==> src/rtl/dma_seq_pkg.sv <==
// Shared constants and types for the DMA descriptor sequencer.
// DMA register map, start codes, FSM encoding and the packed descriptor layout.
package dma_seq_pkg;

   localparam logic [13:0] REG_CTRL = 14'h3FF0;
   localparam logic [13:0] REG_IO   = 14'h3FF1;
   localparam logic [13:0] REG_MEM  = 14'h3FF2;
   localparam logic [13:0] REG_CNT  = 14'h3FF3;

   localparam logic [1:0] START_RD = 2'b01;
   localparam logic [1:0] START_WR = 2'b10;

   localparam logic [2:0] ST_IDLE     = 3'd0;
   localparam logic [2:0] ST_PROG_IO  = 3'd1;
   localparam logic [2:0] ST_PROG_MEM = 3'd2;
   localparam logic [2:0] ST_PROG_CNT = 3'd3;
   localparam logic [2:0] ST_START    = 3'd4;
   localparam logic [2:0] ST_WAIT_RUN = 3'd5;
   localparam logic [2:0] ST_WAIT_END = 3'd6;
   localparam logic [2:0] ST_DONE     = 3'd7;

   localparam int unsigned DESC_W = 40;

   typedef struct packed {
      logic        dir;
      logic [13:0] io_adr;
      logic [11:0] mem_adr;
      logic [12:0] cnt;
   } desc_t;

endpackage

==> src/rtl/dma_seq_fifo.sv <==
// DEPTH x 40 descriptor FIFO with show-ahead read data, occupancy level and
// synchronous flush. Pushes when full and pops when empty are ignored.
module dma_seq_fifo
   import dma_seq_pkg::*;
#(
   parameter int unsigned DEPTH = 4,
   parameter int unsigned AW    = 2
) (
   input  logic              clk,
   input  logic              rst_n,
   input  logic              flush,
   input  logic              push,
   input  logic              pop,
   input  logic [DESC_W-1:0] wdata,
   output logic [DESC_W-1:0] rdata,
   output logic              full,
   output logic              empty,
   output logic [AW:0]       level
);

   localparam logic [AW:0] FULL_LVL = (AW+1)'(DEPTH);

   logic [DESC_W-1:0] mem_q [DEPTH];
   logic [AW-1:0]     wr_ptr_q, rd_ptr_q;
   logic [AW:0]       level_q;
   logic              push_ok, pop_ok;

   assign full    = (level_q == FULL_LVL);
   assign empty   = (level_q == '0);
   assign level   = level_q;
   assign push_ok = push & ~full & ~flush;
   assign pop_ok  = pop & ~empty & ~flush;
   assign rdata   = mem_q[rd_ptr_q];

   always_ff @(posedge clk or negedge rst_n) begin
      if (!rst_n) begin
         wr_ptr_q <= '0;
         rd_ptr_q <= '0;
         level_q  <= '0;
      end else if (flush) begin
         wr_ptr_q <= '0;
         rd_ptr_q <= '0;
         level_q  <= '0;
      end else begin
         if (push_ok) wr_ptr_q <= wr_ptr_q + 1'b1;
         if (pop_ok)  rd_ptr_q <= rd_ptr_q + 1'b1;
         case ({push_ok, pop_ok})
            2'b10:   level_q <= level_q + 1'b1;
            2'b01:   level_q <= level_q - 1'b1;
            default: level_q <= level_q;
         endcase
      end
   end

   // Storage needs no reset; only entries behind the write pointer are ever read.
   always_ff @(posedge clk) begin
      if (push_ok) mem_q[wr_ptr_q] <= wdata;
   end

endmodule

==> src/rtl/dma_seq.sv <==
// Descriptor sequencer: pops queued descriptors, programs the DMA registers over the
// shared I/O write port (CPU writes win and stall the FSM). Optional IRQ: DMA_SEQ_IRQ_EN.
module dma_seq
   import dma_seq_pkg::*;
#(
   parameter int unsigned DEPTH = 4,
   parameter int unsigned AW    = 2
) (
   input  logic        clk,
   input  logic        rst_n,
   input  logic        rst_pipe,
   input  logic        desc_valid,
   output logic        desc_ready,
   input  logic        desc_dir,
   input  logic [13:0] desc_io_adr,
   input  logic [11:0] desc_mem_adr,
   input  logic [12:0] desc_cnt,
   input  logic        cpu_io_we,
   input  logic [13:0] cpu_io_wadr,
   input  logic [15:0] cpu_io_wdata,
   output logic        dma_io_we,
   output logic [13:0] dma_io_wadr,
   output logic [15:0] dma_io_wdata,
   input  logic [1:0]  dma_status,
   output logic        seq_busy,
   output logic        seq_done,
`ifdef DMA_SEQ_IRQ_EN
   input  logic        seq_irq_clr,
   output logic        seq_irq,
`endif
   output logic [AW:0] q_level
);

   logic [2:0]  state_q, state_d;
   desc_t       desc_q, desc_d, head;
   logic        fifo_full, fifo_empty, pop;
   logic        sq_we;
   logic [13:0] sq_adr;
   logic [15:0] sq_data;

   dma_seq_fifo #(
      .DEPTH (DEPTH),
      .AW    (AW)
   ) u_fifo (
      .clk   (clk),
      .rst_n (rst_n),
      .flush (rst_pipe),
      .push  (desc_valid),
      .pop   (pop),
      .wdata ({desc_dir, desc_io_adr, desc_mem_adr, desc_cnt}),
      .rdata (head),
      .full  (fifo_full),
      .empty (fifo_empty),
      .level (q_level)
   );

   assign desc_ready = ~fifo_full;
   assign seq_busy   = (state_q != ST_IDLE) | ~fifo_empty;
   // DONE is held while the CPU owns the port, so pulse only on the cycle it retires.
   assign seq_done   = (state_q == ST_DONE) & ~cpu_io_we;

   always_comb begin
      state_d = state_q;
      desc_d  = desc_q;
      pop     = 1'b0;
      sq_we   = 1'b0;
      sq_adr  = '0;
      sq_data = '0;
      case (state_q)
         ST_IDLE: begin
            if (!fifo_empty && dma_status == 2'b00) begin
               pop     = 1'b1;
               desc_d  = head;
               state_d = (head.cnt == '0) ? ST_DONE : ST_PROG_IO;
            end
         end
         ST_PROG_IO: begin
            sq_we   = 1'b1;
            sq_adr  = REG_IO;
            sq_data = {desc_q.io_adr, 2'b00};
            state_d = ST_PROG_MEM;
         end
         ST_PROG_MEM: begin
            sq_we   = 1'b1;
            sq_adr  = REG_MEM;
            sq_data = {2'b00, desc_q.mem_adr, 2'b00};
            state_d = ST_PROG_CNT;
         end
         ST_PROG_CNT: begin
            sq_we   = 1'b1;
            sq_adr  = REG_CNT;
            sq_data = {3'b000, desc_q.cnt};
            state_d = ST_START;
         end
         ST_START: begin
            sq_we   = 1'b1;
            sq_adr  = REG_CTRL;
            sq_data = {14'h0000, desc_q.dir ? START_WR : START_RD};
            state_d = ST_WAIT_RUN;
         end
         ST_WAIT_RUN: if (dma_status != 2'b00) state_d = ST_WAIT_END;
         ST_WAIT_END: if (dma_status == 2'b00) state_d = ST_DONE;
         ST_DONE:     state_d = ST_IDLE;
         default:     state_d = ST_IDLE;
      endcase

      if (cpu_io_we) begin
         state_d = state_q;
         desc_d  = desc_q;
         pop     = 1'b0;
      end
      if (rst_pipe) begin
         state_d = ST_IDLE;
         pop     = 1'b0;
      end
   end

   assign dma_io_we    = cpu_io_we | sq_we;
   assign dma_io_wadr  = cpu_io_we ? cpu_io_wadr : sq_adr;
   assign dma_io_wdata = cpu_io_we ? cpu_io_wdata : sq_data;

   always_ff @(posedge clk or negedge rst_n) begin
      if (!rst_n) begin
         state_q <= ST_IDLE;
         desc_q  <= '0;
      end else begin
         state_q <= state_d;
         desc_q  <= desc_d;
      end
   end

`ifdef DMA_SEQ_IRQ_EN
   logic irq_q;

   always_ff @(posedge clk or negedge rst_n) begin
      if (!rst_n) begin
         irq_q <= 1'b0;
      end else if (rst_pipe) begin
         irq_q <= 1'b0;
      end else if (seq_done && fifo_empty) begin
         irq_q <= 1'b1;
      end else if (seq_irq_clr) begin
         irq_q <= 1'b0;
      end
   end

   assign seq_irq = irq_q;
`endif

endmodule
==> config.mk <==
export PLATFORM = asap7
export DESIGN_NAME = dma_seq
export DESIGN_NICKNAME = d
export VERILOG_FILES = /design/src/rtl/dma_seq_pkg.sv /design/src/rtl/dma_seq_fifo.sv /design/src/rtl/dma_seq.sv
export SDC_FILE = /design/constraint.sdc
export NUM_CORES = 1
export LEC_CHECK = 0
export ABC_CLOCK_PERIOD_IN_PS = 240
export BUFFER_PORTS_ARGS = -buffer_cell BUFx4_ASAP7_75t_R
export CORE_ASPECT_RATIO = 1.75
export CORE_MARGIN = 1.5
export CORE_UTILIZATION = 55
export CORNER = BC
export CTS_CLUSTER_DIAMETER = 8
export DETAILED_ROUTE_END_ITERATION = 7
export PLACE_DENSITY_LB_ADDON = 0.3
export SLEW_MARGIN = 20
export SYNTH_ARGS = -nofsm -noshare
export SYNTH_HDL_FRONTEND = slang
export SYNTH_SLANG_ARGS = --single-unit
==> constraint.sdc <==
# times in ps, capacitances in fF
create_clock -name clk -period 240 [get_ports clk]
set_input_delay 48 -clock clk [delete_from_list [all_inputs] [get_ports clk]]
set_output_delay 48 -clock clk [all_outputs]
set_load 1 [all_outputs]
# == Word level (Yosys, flattened, before mapping) ==
# Memory sizes are Yosys's and may differ from the RTL's.
# Cells that the tools add are included.
# totals
register_bits,50
ram_bits,160
inputBits,77
out_inout_bits,37
mem_count,1
# memory_table
name,words,word_bits,rd,rd_clocked_by_memory_dff,write_ports,line_no,source
u_fifo.mem_q,4,40,1,0,1,dma_seq_fifo.sv:23,logic [DESC_W-1:0] mem_q [DEPTH];
# op_classes
addsub,4
eq_ne,14
mux,25
bitwise_logic,11
n_reduce_logical,14
# op_table
operator,count
one-hot mux 16 bit (4 select lines),1
one-hot mux 14 bit (4 select lines),1
one-hot mux 3 bit (8 select lines),1
2-to-1 mux 3 bit,7
2-to-1 mux 16 bit,1
"equality test 3 bit, second input constant",5
2-to-1 mux 14 bit,1
logical NOT 13 bit,1
2-to-1 mux 2 bit,5
"inequality test 3 bit, second input constant",3
2-to-1 mux 1 bit,7
"equality test 3 x 2 -> 1 bit, second input constant",2
logical NOT 3 bit,2
one-hot mux 3 bit (2 select lines),1
nonzero test 2 bit,3
nonzero test 3 bit,2
AND 1 bit,5
"adder 2 x 1 -> 2 bit, second input constant",2
NOT 1 bit,4
AND reduction 4 bit,1
OR reduction 4 bit,1
"adder 3 x 1 -> 3 bit, second input constant",1
"equality test 3 x 1 -> 1 bit, second input constant",1
AND reduction 3 bit,1
other kinds (8),9

# == Logic depth before layout (Yosys ltp) ==
# Gate-level depths: netlist of the first run.
# logic_depth
ltp_word,12
depth_mapped,9

# == By module ==
# From an unflattened synthesis of the first run, not the netlist that was laid out.
# hier_totals
cells_unflattened,1198
hier_area_um2,154.650
# by_module_without_submodules
mod,instances,cells_each,area_each_um2,seq_area_each_um2
dma_seq_fifo,1,949,118.156,49.310
dma_seq,1,249,36.494,16.300

# == Least setup slack after synthesis of the first run ==
# Ideal clock, no wire load.
# synth_timing
path_kind,reg-to-output
startpoint,register state_q[1]
endpoint,output dma_io_wdata[4]
arrival_ps,180.5
path_slack_ps,11.5
path_stages_with_launch,8
path_cell_list,DFFASRHQNx1 BUFx2 INVx1 OR3x1 BUFx2 OA222x2 NOR2x1 AO21x1
# synth_between
elab_chain_cells,3
# synth_lines
element,line_no,source
start: declaration,dma_seq.sv:34,"logic [2:0] state_q, state_d;"
start signal: assignment,dma_seq.sv:127,state_q <= state_d;
"equality test 3 bit, or another cell as far along",dma_seq.sv:69,case (state_q)
one-hot mux 16 bit (4 select lines) *,dma_seq.sv:69,
2-to-1 mux 16 bit *,dma_seq.sv:120,assign dma_io_wdata = cpu_io_we ? cpu_io_wdata : sq_data;
end: declaration,dma_seq.sv:23,"output logic [15:0] dma_io_wdata,"
# Mark *: on every way between the ends. The rest lies on a longest branch, timed or not.

# == Worst setup path after layout of the first run ==
# layout_timing
startpoint,register state_q[1]
endpoint,output dma_io_wdata[2]
# Same word-level chain as after synthesis.

==> impl_metrics.yaml, run 1 <==
run_status:
  outcome: "finished with violations"
  failed_checks: "setup timing"
power:
  cellPowerDensity_nw_per_um2: 32010
  p_comb_frac: 0.359
  p_clk_frac: 0.171
  total_power_uw: 5499
  p_int_uw: 3889
  p_sw_uw: 1610
  p_leak_uw: 0.1084
  seq_power_share: 0.470
  ir_drop_mv: 8.965
  swShare: 0.2928
floorplan:
  die_h_um: 24.30
  io_pins: 114
  dieWidth_um: 15.17
  initial_utilization: 0.5573
  dieArea_um2: 368.6
  core_area_um2: 255.9
  rows: 78
timing:
  report.final.slew_viol_count: 0
  rsz0062_at_grt: "true"
  clock_skew_ps: 5.720
  min_period_ps: 286.6
  slew_headroom: 0.6146
  hold_viol: 0
  tightestPinTransition_ps: 123.3
  whs_ps: 6.782
  setup-violations-final: 32
  finalWorstSetupSlack_ps: -46.57
  period_share: 1.194
  max_freq_mhz: 3490
logic_synthesis:
  synth_ff_type: "DFFHQNx1"
  synth_cell_types: 28
  yosys_warnings: 1
  synth_top_area_frac: 0.3272
  syn_inst: 1062
  async_flop_share: 0.2381
  ys_ff_latch: 210
  syn_area_um2: 142.6
  synth_largest_area_cell: "DFFHQNx1"
  yosysSeqAreaShare: 0.4601
  syn_area_per_cell_um2: 0.1343
  netlist_top_cells_area: "DFFHQNx1 33%, AO21x1 15%, DFFASRHQNx1 13%"
place:
  io_buffers: 113
  dp_hpwl_um: 2137
  place_congestion: 0.5500
layout:
  n_antenna_cell: 0
  drive_above_1_share: 0.3583
  multi_input_area_um2: 69.21
  area_growth_pct: 20.47
  fin_nets: 1347
  nFillCells: 1337
  final_core_util: 0.6713
  ff_latch_area_um2: 65.61
hold_path:
  holdPathStages: 3
  min_to: "u_fifo.wr_ptr_q[1]$_DFFE_PN0P_"
  hold_class: "input pin to flip-flop"
  holdCritStartpoint: "rst_pipe"
cts:
  htreeDepth: 1
  tritoncts: "done"
  clkTransAtPathRegs_ps: 14
  clock_latency_ps: 71
  clock-sinks: 210
  cts_root_buf: "BUFx4"
  numCtsBuffers: 22
  cts_max_path_buffers: 3
worst_setup_path:
  startpoint_type: "flip-flop"
  arrival_ps: 239
  critPathMaxFanout: 7
  rr_worst_depth: 8
  crit_chain: "INVx1 > OR3x1 > BUFx3 > OA222x2 > NOR2x1 > AO21x1 > BUFx4f"
  end_kind: "output port"
  required_ps: 192
  worstSetupPathType: "flip-flop to output port"
  cp_slowest_stage_delay_ps: 49
  crit_path_start: "state_q[1]$_DFFE_PN0P_"
  r2r_setup_slack_ps: -1
  r2r_start: "u_fifo.rd_ptr_q[1]$_DFFE_PN0P_"
  crit_slowest_cell: "DFFASRHQNx1"
  reg2reg_to: "state_q[1]$_DFFE_PN0P_"
drt:
  firstDrtPassIters: 4
  drcViolationCount: 0
  routed_via_density: 6.935
  routedWlPerCell_um: 2.164
  drt_iter0_markers: 149
  via_count: 9986
  wl_um: 3116
  ant_nets: 0
global_route:
  grt_usage: 0.09838
  grt_overflow: 0
  grt_pass1_vias: 9155
  grt_max_degree: 51
  grt_first_pass_wirelength_um: 4733
run:
  drv_cap: 0
[worst max-delay path: cells and delay by family, from the launching register on]
family,cells,cell delay [ps]
AO/OA/AOI/OAI,2,45
AND/OR/NAND/NOR,2,26
buffers and inverters,3,47
flip-flops,1,49
[how the worst max path moves through the flow]
| stage | endpoint | cells after the start | slack [ps] |
|---|---|---|---|
| after floorplan | dma_io_wdata[4] | 7 | 11 |
| after global placement | dma_io_wdata[12] | 6 | 8 |
| after detailed placement | dma_io_wdata[12] | 6 | 4 |
| after CTS | dma_io_wdata[2] | 7 | -45 |
| after global routing | dma_io_wdata[2] | 7 | -53 |
| final | dma_io_wdata[2] | 7 | -47 |
[cell usage in the layout, fill, tap and decap left out, types with 3 or more instances in the layout]
master	count
AO21x1	242
NOR2x1	174
DFFHQNx1	160
BUFx4	92
AND2x2	58
BUFx2	52
DFFASRHQNx1	50
TIEHIx1	50
OA211x2	48
INVx1	42
OR2x2	34
BUFx3	34
NAND2x1	33
OA21x2	28
AOI21x1	27
BUFx6f	24
BUFx4f	23
BUFx8	20
OR3x1	15
OA222x2	11
OR4x1	8
OAI21x1	8
XNOR2x2	7
AND3x1	6
BUFx12f	5
OR3x2	4
AND3x2	4
OAI22x1	3
AND2x4	3
[what timing repair did]
| action | in CTS | in global routing |
|---|---|---|
| cloned | 4 | 4 |
| pin swaps | 17 | 16 |
| endpoints found under the hold margin | 212 | 3 |
| gates resized for setup | 49 | 25 |
| setup buffers | 11 | 7 |
| setup endpoints to repair | 31 | 58 |
| hold buffers | 42 | 1 |
[power groups by stage]
stage	Clock, uW	Sequential (uW)	Combinational (uW)
finish	942	2580	1970
detailed placement	0	2620	1790
floorplan	0	2550	1490
CTS	949	2580	1930
global placement	0	2620	1770
global route	987	2610	2060
[layout make-up]
| class | count | share of cell area |
|---|---|---|
| tie | 50 | 0.01273 |
| multi-input combinational | 725 | 0.4029 |
| clock inverter | 2 | 0.0006790 |
| clock buffer | 36 | 0.02869 |
| sequential | 210 | 0.3819 |
| inverter | 44 | 0.01163 |
| timing repair buffer | 217 | 0.1350 |
| tap | 156 | 0.02648 |
[synthesized netlist by cell type, types with 2 or more instances]
| library cell | number |
|---|---|
| AND2x2 | 61 |
| AND3x1 | 11 |
| AO21x1 | 242 |
| AOI21x1 | 27 |
| AOI221x1 | 2 |
| BUFx2 | 62 |
| BUFx3 | 20 |
| BUFx6f | 2 |
| DFFASRHQNx1 | 50 |
| DFFHQNx1 | 160 |
| INVx1 | 42 |
| INVx2 | 2 |
| NAND2x1 | 34 |
| NAND3x1 | 3 |
| NOR2x1 | 174 |
| OA211x2 | 48 |
| OA21x2 | 28 |
| OA222x2 | 11 |
| OAI21x1 | 8 |
| OAI22x1 | 3 |
| OR2x2 | 34 |
| OR3x1 | 17 |
| OR4x1 | 8 |
| OR5x1 | 3 |
| XNOR2x2 | 7 |
[sequential cells by signal (all words and copies together), names as in the netlist]
register         count
u_fifo.mem_q       160
desc_q              40
u_fifo.wr_ptr_q      2
u_fifo.level         3
state_q              3
u_fifo.rd_ptr_q      2
[through the flow]
stage / cell area, um^2 / TNS (ps) / std cells / worst slack [ps]
2_1_floorplan: 144.7 / 0 / 1111 / 11.48
3_3_place_gp: 159.2 / 0 / 1337 / 7.523
3_5_place_dp: 159.2 / 0 / 1337 / 4.317
4_1_cts: 169.6 / -1100 / 1430 / -45.23
5_1_grt: 171.8 / -1333 / 1440 / -53.01
6_report: 171.8 / -1099 / 1440 / -46.57
[cells by family after synthesis]
group	count (synthesis)	share of synthesized area
buffers and inverters	129	0.06053
AND/OR/NAND/NOR	346	0.2153
other	1	0.0003067
AO/OA/AOI/OAI	369	0.2558
XOR/XNOR	7	0.007873
flip-flops	210	0.4601
[routing by layer]
metal	routed length (um)	share of wire	global-route usage	vias up
M5	76	0.024	0.02090	0
M4	272	0.087	0.01611	62
M7	0	0	0	-
M1	-	-	-	3955
M3	1659	0.53	0.2250	561
M2	1107	0.36	0.2115	5408
M6	0	0	0	0
(Power assumes the default switching activity.)
==> run 2, diff against run 1 <==
--- a/config.mk
+++ b/config.mk
@@ -14,6 +14,7 @@
 export CTS_CLUSTER_DIAMETER = 8
 export DETAILED_ROUTE_END_ITERATION = 7
 export PLACE_DENSITY_LB_ADDON = 0.3
+export SKIP_CTS_REPAIR_TIMING = 1
 export SLEW_MARGIN = 20
 export SYNTH_ARGS = -nofsm -noshare
 export SYNTH_HDL_FRONTEND = slang
==> run 2 against run 1 <==
The run still ends with setup timing unresolved. Non-clock buffer count fell by 7. Die area did not move. Register-to-register slack barely moved. Sequential share of layout area rose by 0.30 points. Total power fell by 0.94%. Setup slack got worse by 6.3 ps. Clock-buffer cell count did not move. Critical path type unchanged. Highest routed layer unchanged.
==> impl_metrics.yaml, run 2 (same netlist as run 1, synthesis figures left out) <==
floorplan:
  core_area_um2: 255.9
  dieArea_um2: 368.6
  initial_utilization: 0.5573
  dieWidth_um: 15.17
  io_pins: 114
  rows: 78
  die_h_um: 24.30
power:
  ir_drop_mv: 9.008
  swShare: 0.2917
  p_clk_frac: 0.173
  total_power_uw: 5447
  p_sw_uw: 1589
  p_comb_frac: 0.353
  p_int_uw: 3858
  cellPowerDensity_nw_per_um2: 31950
  p_leak_uw: 0.1061
  seq_power_share: 0.474
timing:
  min_period_ps: 292.9
  clock_skew_ps: 5.559
  hold_viol: 0
  tightestPinTransition_ps: 111.0
  report.final.slew_viol_count: 0
  rsz0062_at_grt: "true"
  slew_headroom: 0.6530
  final.setup.tns_ps: -1155
  finalWorstSetupSlack_ps: -52.90
  max_freq_mhz: 3414
  setup-violations-final: 32
  period_share: 1.220
layout:
  top_regs: "u_fifo.mem_q x160, desc_q x40"
  nFillCells: 1349
  area_growth_pct: 19.54
  fin_nets: 1337
  largest-register: "u_fifo.mem_q"
  n_antenna_cell: 0
  final_core_util: 0.6662
  drive_above_1_share: 0.3516
  postLayoutCellArea_um2: 170.5
  largest_register_ffs: 160
  final_cell_mix: "241 x AO21x1, 174 x NOR2x1, 160 x DFFHQNx1"
  final_cell_count_no_fill: 1430
  final_common_cell: "AO21x1"
hold_path:
  hold_class: "input pin to flip-flop"
worst_setup_path:
  crit_slowest_cell: "DFFASRHQNx1"
  cp_slowest_stage_delay_ps: 57
  worstSetupPathType: "flip-flop to output port"
  arrival_ps: 245
  end_kind: "output port"
  crit_chain: "INVx1 > OR3x2 > OA222x2 > NOR2x1 > AO21x1 > BUFx4f"
  critPathMaxFanout: 12
  required_ps: 192
  startpoint_type: "flip-flop"
cts:
  htreeDepth: 1
  clock_latency_ps: 71
  clkTransAtPathRegs_ps: 14
  clock-sinks: 210
  tritoncts: "done"
  numCtsBuffers: 22
  cts_root_buf: "BUFx4"
  cts_max_path_buffers: 3
drt:
  ant_nets: 0
  routedWlPerCell_um: 2.133
  via_count: 9838
  firstDrtPassIters: 3
  wl_um: 3050
  routed_via_density: 6.880
  drt_iter0_markers: 154
  drcViolationCount: 0
place:
  io_buffers: 113
  place_area_um2: 159.2
  dp.cells: 1337
  dp_hpwl_um: 2137
  place_congestion: 0.5500
global_route:
  grt_overflow: 0
  grt_pass1_vias: 8805
  grt_usage: 0.09550
  grt_max_degree: 51
  grt_first_pass_wirelength_um: 4580
run_status:
  failed_checks: "setup timing"
  outcome: "finished with violations"
run:
  drv_cap: 0
[run 2: cell count changes in the layout (fill, tap and decap cells not counted), moves of 2 or more]
cell     change
BUFx3        -5
BUFx12f      -3
OR3x2        -2
BUFx4        -5
BUFx6f       +5
[run 2: worst paths after layout]
kind                                                start                        endpoint  slack, ps  cells past startpoint
setup / recovery                   state_q[0]$_DFFE_PN0P_                 dma_io_wdata[9]        -53                      6
hold / removal                                   rst_pipe  u_fifo.wr_ptr_q[1]$_DFFE_PN0P_          7                      3
setup reg to reg           u_fifo.rd_ptr_q[1]$_DFFE_PN0P_          state_q[1]$_DFFE_PN0P_      -0.01                      8
hold reg to reg                    desc_q[16]$_DFFE_PN0P_          desc_q[16]$_DFFE_PN0P_         40                      1
max in group asynchronous                           rst_n     u_fifo.level[1]$_DFFE_PN0P_        181                      4
min in group asynchronous                           rst_n  u_fifo.rd_ptr_q[1]$_DFFE_PN0P_         12                      3
[run 2: critical path: cells and delay by family (launching register included)]
kind            cells  cell delay, ps
simple gates        2              46
buf+inv             2              26
flops               1              57
compound gates      2              45
[run 2: routing by layer]
| metal | GRT usage | vias up | wire length [um] |
|---|---|---|---|
| M3 | 0.2167 | 507 | 1630 |
| M5 | 0.01992 | 0 | 69 |
| M4 | 0.01954 | 67 | 249 |
| M7 | 0 | - | 0 |
| M2 | 0.2041 | 5335 | 1100 |
| M1 | - | 3929 | - |
| M6 | 0 | 0 | 0 |
[run 2: power groups by stage]
| stage | Combinational [uW] | Clock, uW | Sequential [uW] |
|---|---|---|---|
| finish | 1920 | 943 | 2580 |
| global placement | 1770 | 0 | 2620 |
| detailed placement | 1790 | 0 | 2620 |
| floorplan | 1490 | 0 | 2550 |
| global route | 2000 | 987 | 2610 |
| CTS | 1800 | 949 | 2580 |
[run 2: layout make-up]
type	count	area [um^2]	area share
Multi-Input combinational cell	722	68.83	0.4038
Clock buffer	36	4.928	0.02891
Tie cell	50	2.187	0.01283
Clock inverter	2	0.1166	0.0006843
Timing Repair Buffer	210	22.25	0.1305
Tap cell	156	4.549	0.02669
Sequential cell	210	65.61	0.3849
Inverter	44	1.983	0.01163
[run 2: stage by stage]
| step | setup slack, ps | hold slack, ps |
|---|---|---|
| after global placement | 7.523 | 38.95 |
| after global routing | -58.77 | 3.198 |
| after floorplan | 11.48 | 31.10 |
| after CTS | -71.22 | -9.330 |
| after detailed placement | 4.317 | 39.88 |
| final | -52.90 | 6.625 |
==> run 3, diff against run 2 <==
--- a/config.mk
+++ b/config.mk
@@ -5,6 +5,7 @@
 export SDC_FILE = /design/constraint.sdc
 export NUM_CORES = 1
 export LEC_CHECK = 0
+export ABC_AREA = 1
 export ABC_CLOCK_PERIOD_IN_PS = 240
 export BUFFER_PORTS_ARGS = -buffer_cell BUFx4_ASAP7_75t_R
 export CORE_ASPECT_RATIO = 1.75
==> run 3 against run 2 <==
The run still ends with setup timing unresolved. Combinational power is 7% higher. First-iteration DRC count is 38% higher. Worst hold slack worse by 3.3 ps. Non-clock buffer count is 40 lower. Area after synthesis is 3.4% higher. Global-route usage is 0.43 points lower. Register-to-register slack hardly changed. Largest power group unchanged. Highest routed layer unchanged.
==> impl_metrics.yaml, run 3 <==
worst_setup_path:
  reg2reg_to: "desc_q[33]$_DFFE_PN0P_"
  end_kind: "output port"
  arrival_ps: 231
  cp_slowest_stage_delay_ps: 44
  r2r_setup_slack_ps: -0.1
  startpoint_type: "flip-flop"
  cpLargestDelayFamily: "buffers and inverters"
  required_ps: 192
  r2r_start: "state_q[1]$_DFFE_PN0P_"
  crit_slowest_cell: "DFFASRHQNx1"
  critPathMaxFanout: 5
  rr_worst_depth: 11
  crit_chain: "BUFx3 > BUFx6f > NAND2x2 > XOR2x2 > NOR2x2 > AO21x1 > BUFx4f"
  crit_path_start: "state_q[1]$_DFFE_PN0P_"
  worst-path-buf-inv: 3
  worstSetupPathType: "flip-flop to output port"
logic_synthesis:
  yosysSeqAreaShare: 0.4448
  yosys_warnings: 1
  syn_area_per_cell_um2: 0.1313
  synthXorXnorAreaFrac: 0.003262
  synth_ff_type: "DFFHQNx1"
  synth_top_cells_by_count: "233 x AO21x1, 196 x NOR2x1, 160 x DFFHQNx1"
  syn_area_um2: 147.5
  synth_comb_area_leader: "compound AO/OA/AOI/OAI gates"
  synth_cell_types: 29
  yosysMostFrequentCell: "AO21x1"
  syn_inst: 1123
  synth_compound_area_frac: 0.2661
  async_flop_share: 0.2381
  synth_top_area_frac: 0.3163
  ys_ff_latch: 210
  synth_simple_gate_area_frac: 0.2174
  synth_largest_area_cell: "DFFHQNx1"
  netlist_top_cells_area: "DFFHQNx1 32%, AO21x1 14%, DFFASRHQNx1 13%"
  synthAdderAreaFrac: 0
floorplan:
  initial_utilization: 0.5592
  rows: 79
  die_h_um: 24.66
  io_pins: 114
  core_area_um2: 263.8
  dieWidth_um: 15.38
  dieArea_um2: 379.3
timing:
  period_share: 1.163
  rsz0062_at_grt: "true"
  report.final.slew_viol_count: 0
  max_freq_mhz: 3584
  min_period_ps: 279.0
  tightestPinTransition_ps: 140.8
  whs_ps: 3.287
  setup-violations-final: 31
  finalWorstSetupSlack_ps: -39.03
  clock_skew_ps: 5.685
  hold_viol: 0
  slew_headroom: 0.5599
power:
  ir_drop_mv: 9.972
  cellPowerDensity_nw_per_um2: 32020
  p_leak_uw: 0.1025
drt:
  drt-m2-wl_um: 1124
  ant_nets: 0
  route.m4.wl_um: 244
  routedWlPerCell_um: 2.044
  via_count: 9819
  firstDrtPassIters: 4
  routed_via_density: 6.819
  wl_um: 2943
  drcViolationCount: 0
  drt_iter0_markers: 212
  wl_m3_um: 1481
layout:
  final_core_util: 0.6466
  drive_above_1_share: 0.3003
  n_antenna_cell: 0
  final_cell_mix: "233 x AO21x1, 189 x NOR2x1, 160 x DFFHQNx1"
  area_growth_pct: 15.63
  largest-register: "u_fifo.mem_q"
  nFillCells: 1355
  top_regs: "u_fifo.mem_q x160, desc_q x40"
  largest_register_ffs: 160
  final_common_cell: "AO21x1"
  fin_nets: 1355
  postLayoutCellArea_um2: 170.5
global_route:
  grtUsagem2: 0.2119
  grt_usage: 0.09119
  grt_pass1_vias: 8944
  m3_usage: 0.1901
  grt_max_degree: 51
  grt_first_pass_wirelength_um: 4552
  gr-usage-m4: 0.01744
  grt_overflow: 0
  grt-busiest-layer: "M2"
cts:
  numCtsBuffers: 11
  tritoncts: "done"
  clock_latency_ps: 60
  clock-sinks: 210
  cts_root_buf: "BUFx8"
  clkTransAtPathRegs_ps: 16
  htreeDepth: 1
  cts_max_path_buffers: 3
place:
  io_buffers: 113
  place_area_um2: 162.9
  place_congestion: 0.5940
  dp_hpwl_um: 2106
  place_ws_ps: 13.15
run_status:
  failed_checks: "setup timing"
  outcome: "finished with violations"
run:
  drv_cap: 0
hold_path:
  hold_class: "input pin to async pin"
-- run 3: area by class of cell --
class,instances,area (um^2),area share
inverters,63,2.901,0.01701
flip-flops and latches,210,65.61,0.3847
multi-input cells,772,73.09,0.4286
clock buffers,14,3.470,0.02035
well taps,158,4.607,0.02702
clock inverters,3,0.2187,0.001282
tie cells,50,2.187,0.01282
repair buffers,170,18.46,0.1082
-- run 3: cell families (layout without fill, tap and decap cells) --
family	after synthesis	after routing
AO/OA/AOI/OAI	405	405
AND/OR/NAND/NOR	361	364
flip-flops	210	210
buffers and inverters	143	250
XOR/XNOR	3	3
other	1	50
-- run 3: metrics by stage --
| step | cells | setup TNS [ps] | power (uW) |
|---|---|---|---|
| after floorplan | 1172 | 0 | 4181 |
| after global placement | 1404 | 0 | 4502 |
| after detailed placement | 1404 | 0 | 4523 |
| after CTS | 1421 | -1222 | 5337 |
| after global routing | 1440 | -995.3 | 5618 |
| final | 1440 | -836.5 | 5460 |
-- run 3: metal layers --
metal,vias up,share of wire
M7,-,0
M6,0,0
M5,0,0.032
M4,58,0.083
M3,467,0.50
M2,5338,0.38
M1,3956,-
-- run 3: how the worst max path moves through the flow --
stage	end	slack, ps	cells past startpoint
2_1_floorplan	dma_io_wdata[10]	17	6
3_3_place_gp	dma_io_wadr[8]	16	6
3_5_place_dp	dma_io_wadr[7]	13	6
4_1_cts	dma_io_wadr[7]	-53	6
5_1_grt	dma_io_wadr[10]	-44	7
6_report	dma_io_wadr[10]	-39	7
-- run 3: worst register-to-register path: stages, from the launching register on --
cell and delay (ps):
DFFASRHQNx1 44, BUFx3 19, BUFx6f 15, NAND2x2 10, BUFx6f 15, BUFx6f 12, NOR3x1 12, NAND2x2 23
BUFx6f 24, BUFx12f 27, NOR2x1 16, AO21x1 16
-- run 3: where the power goes --
part	switching [uW]	internal, uW
clock network	431	408
logic	904	1150
registers	352	2210
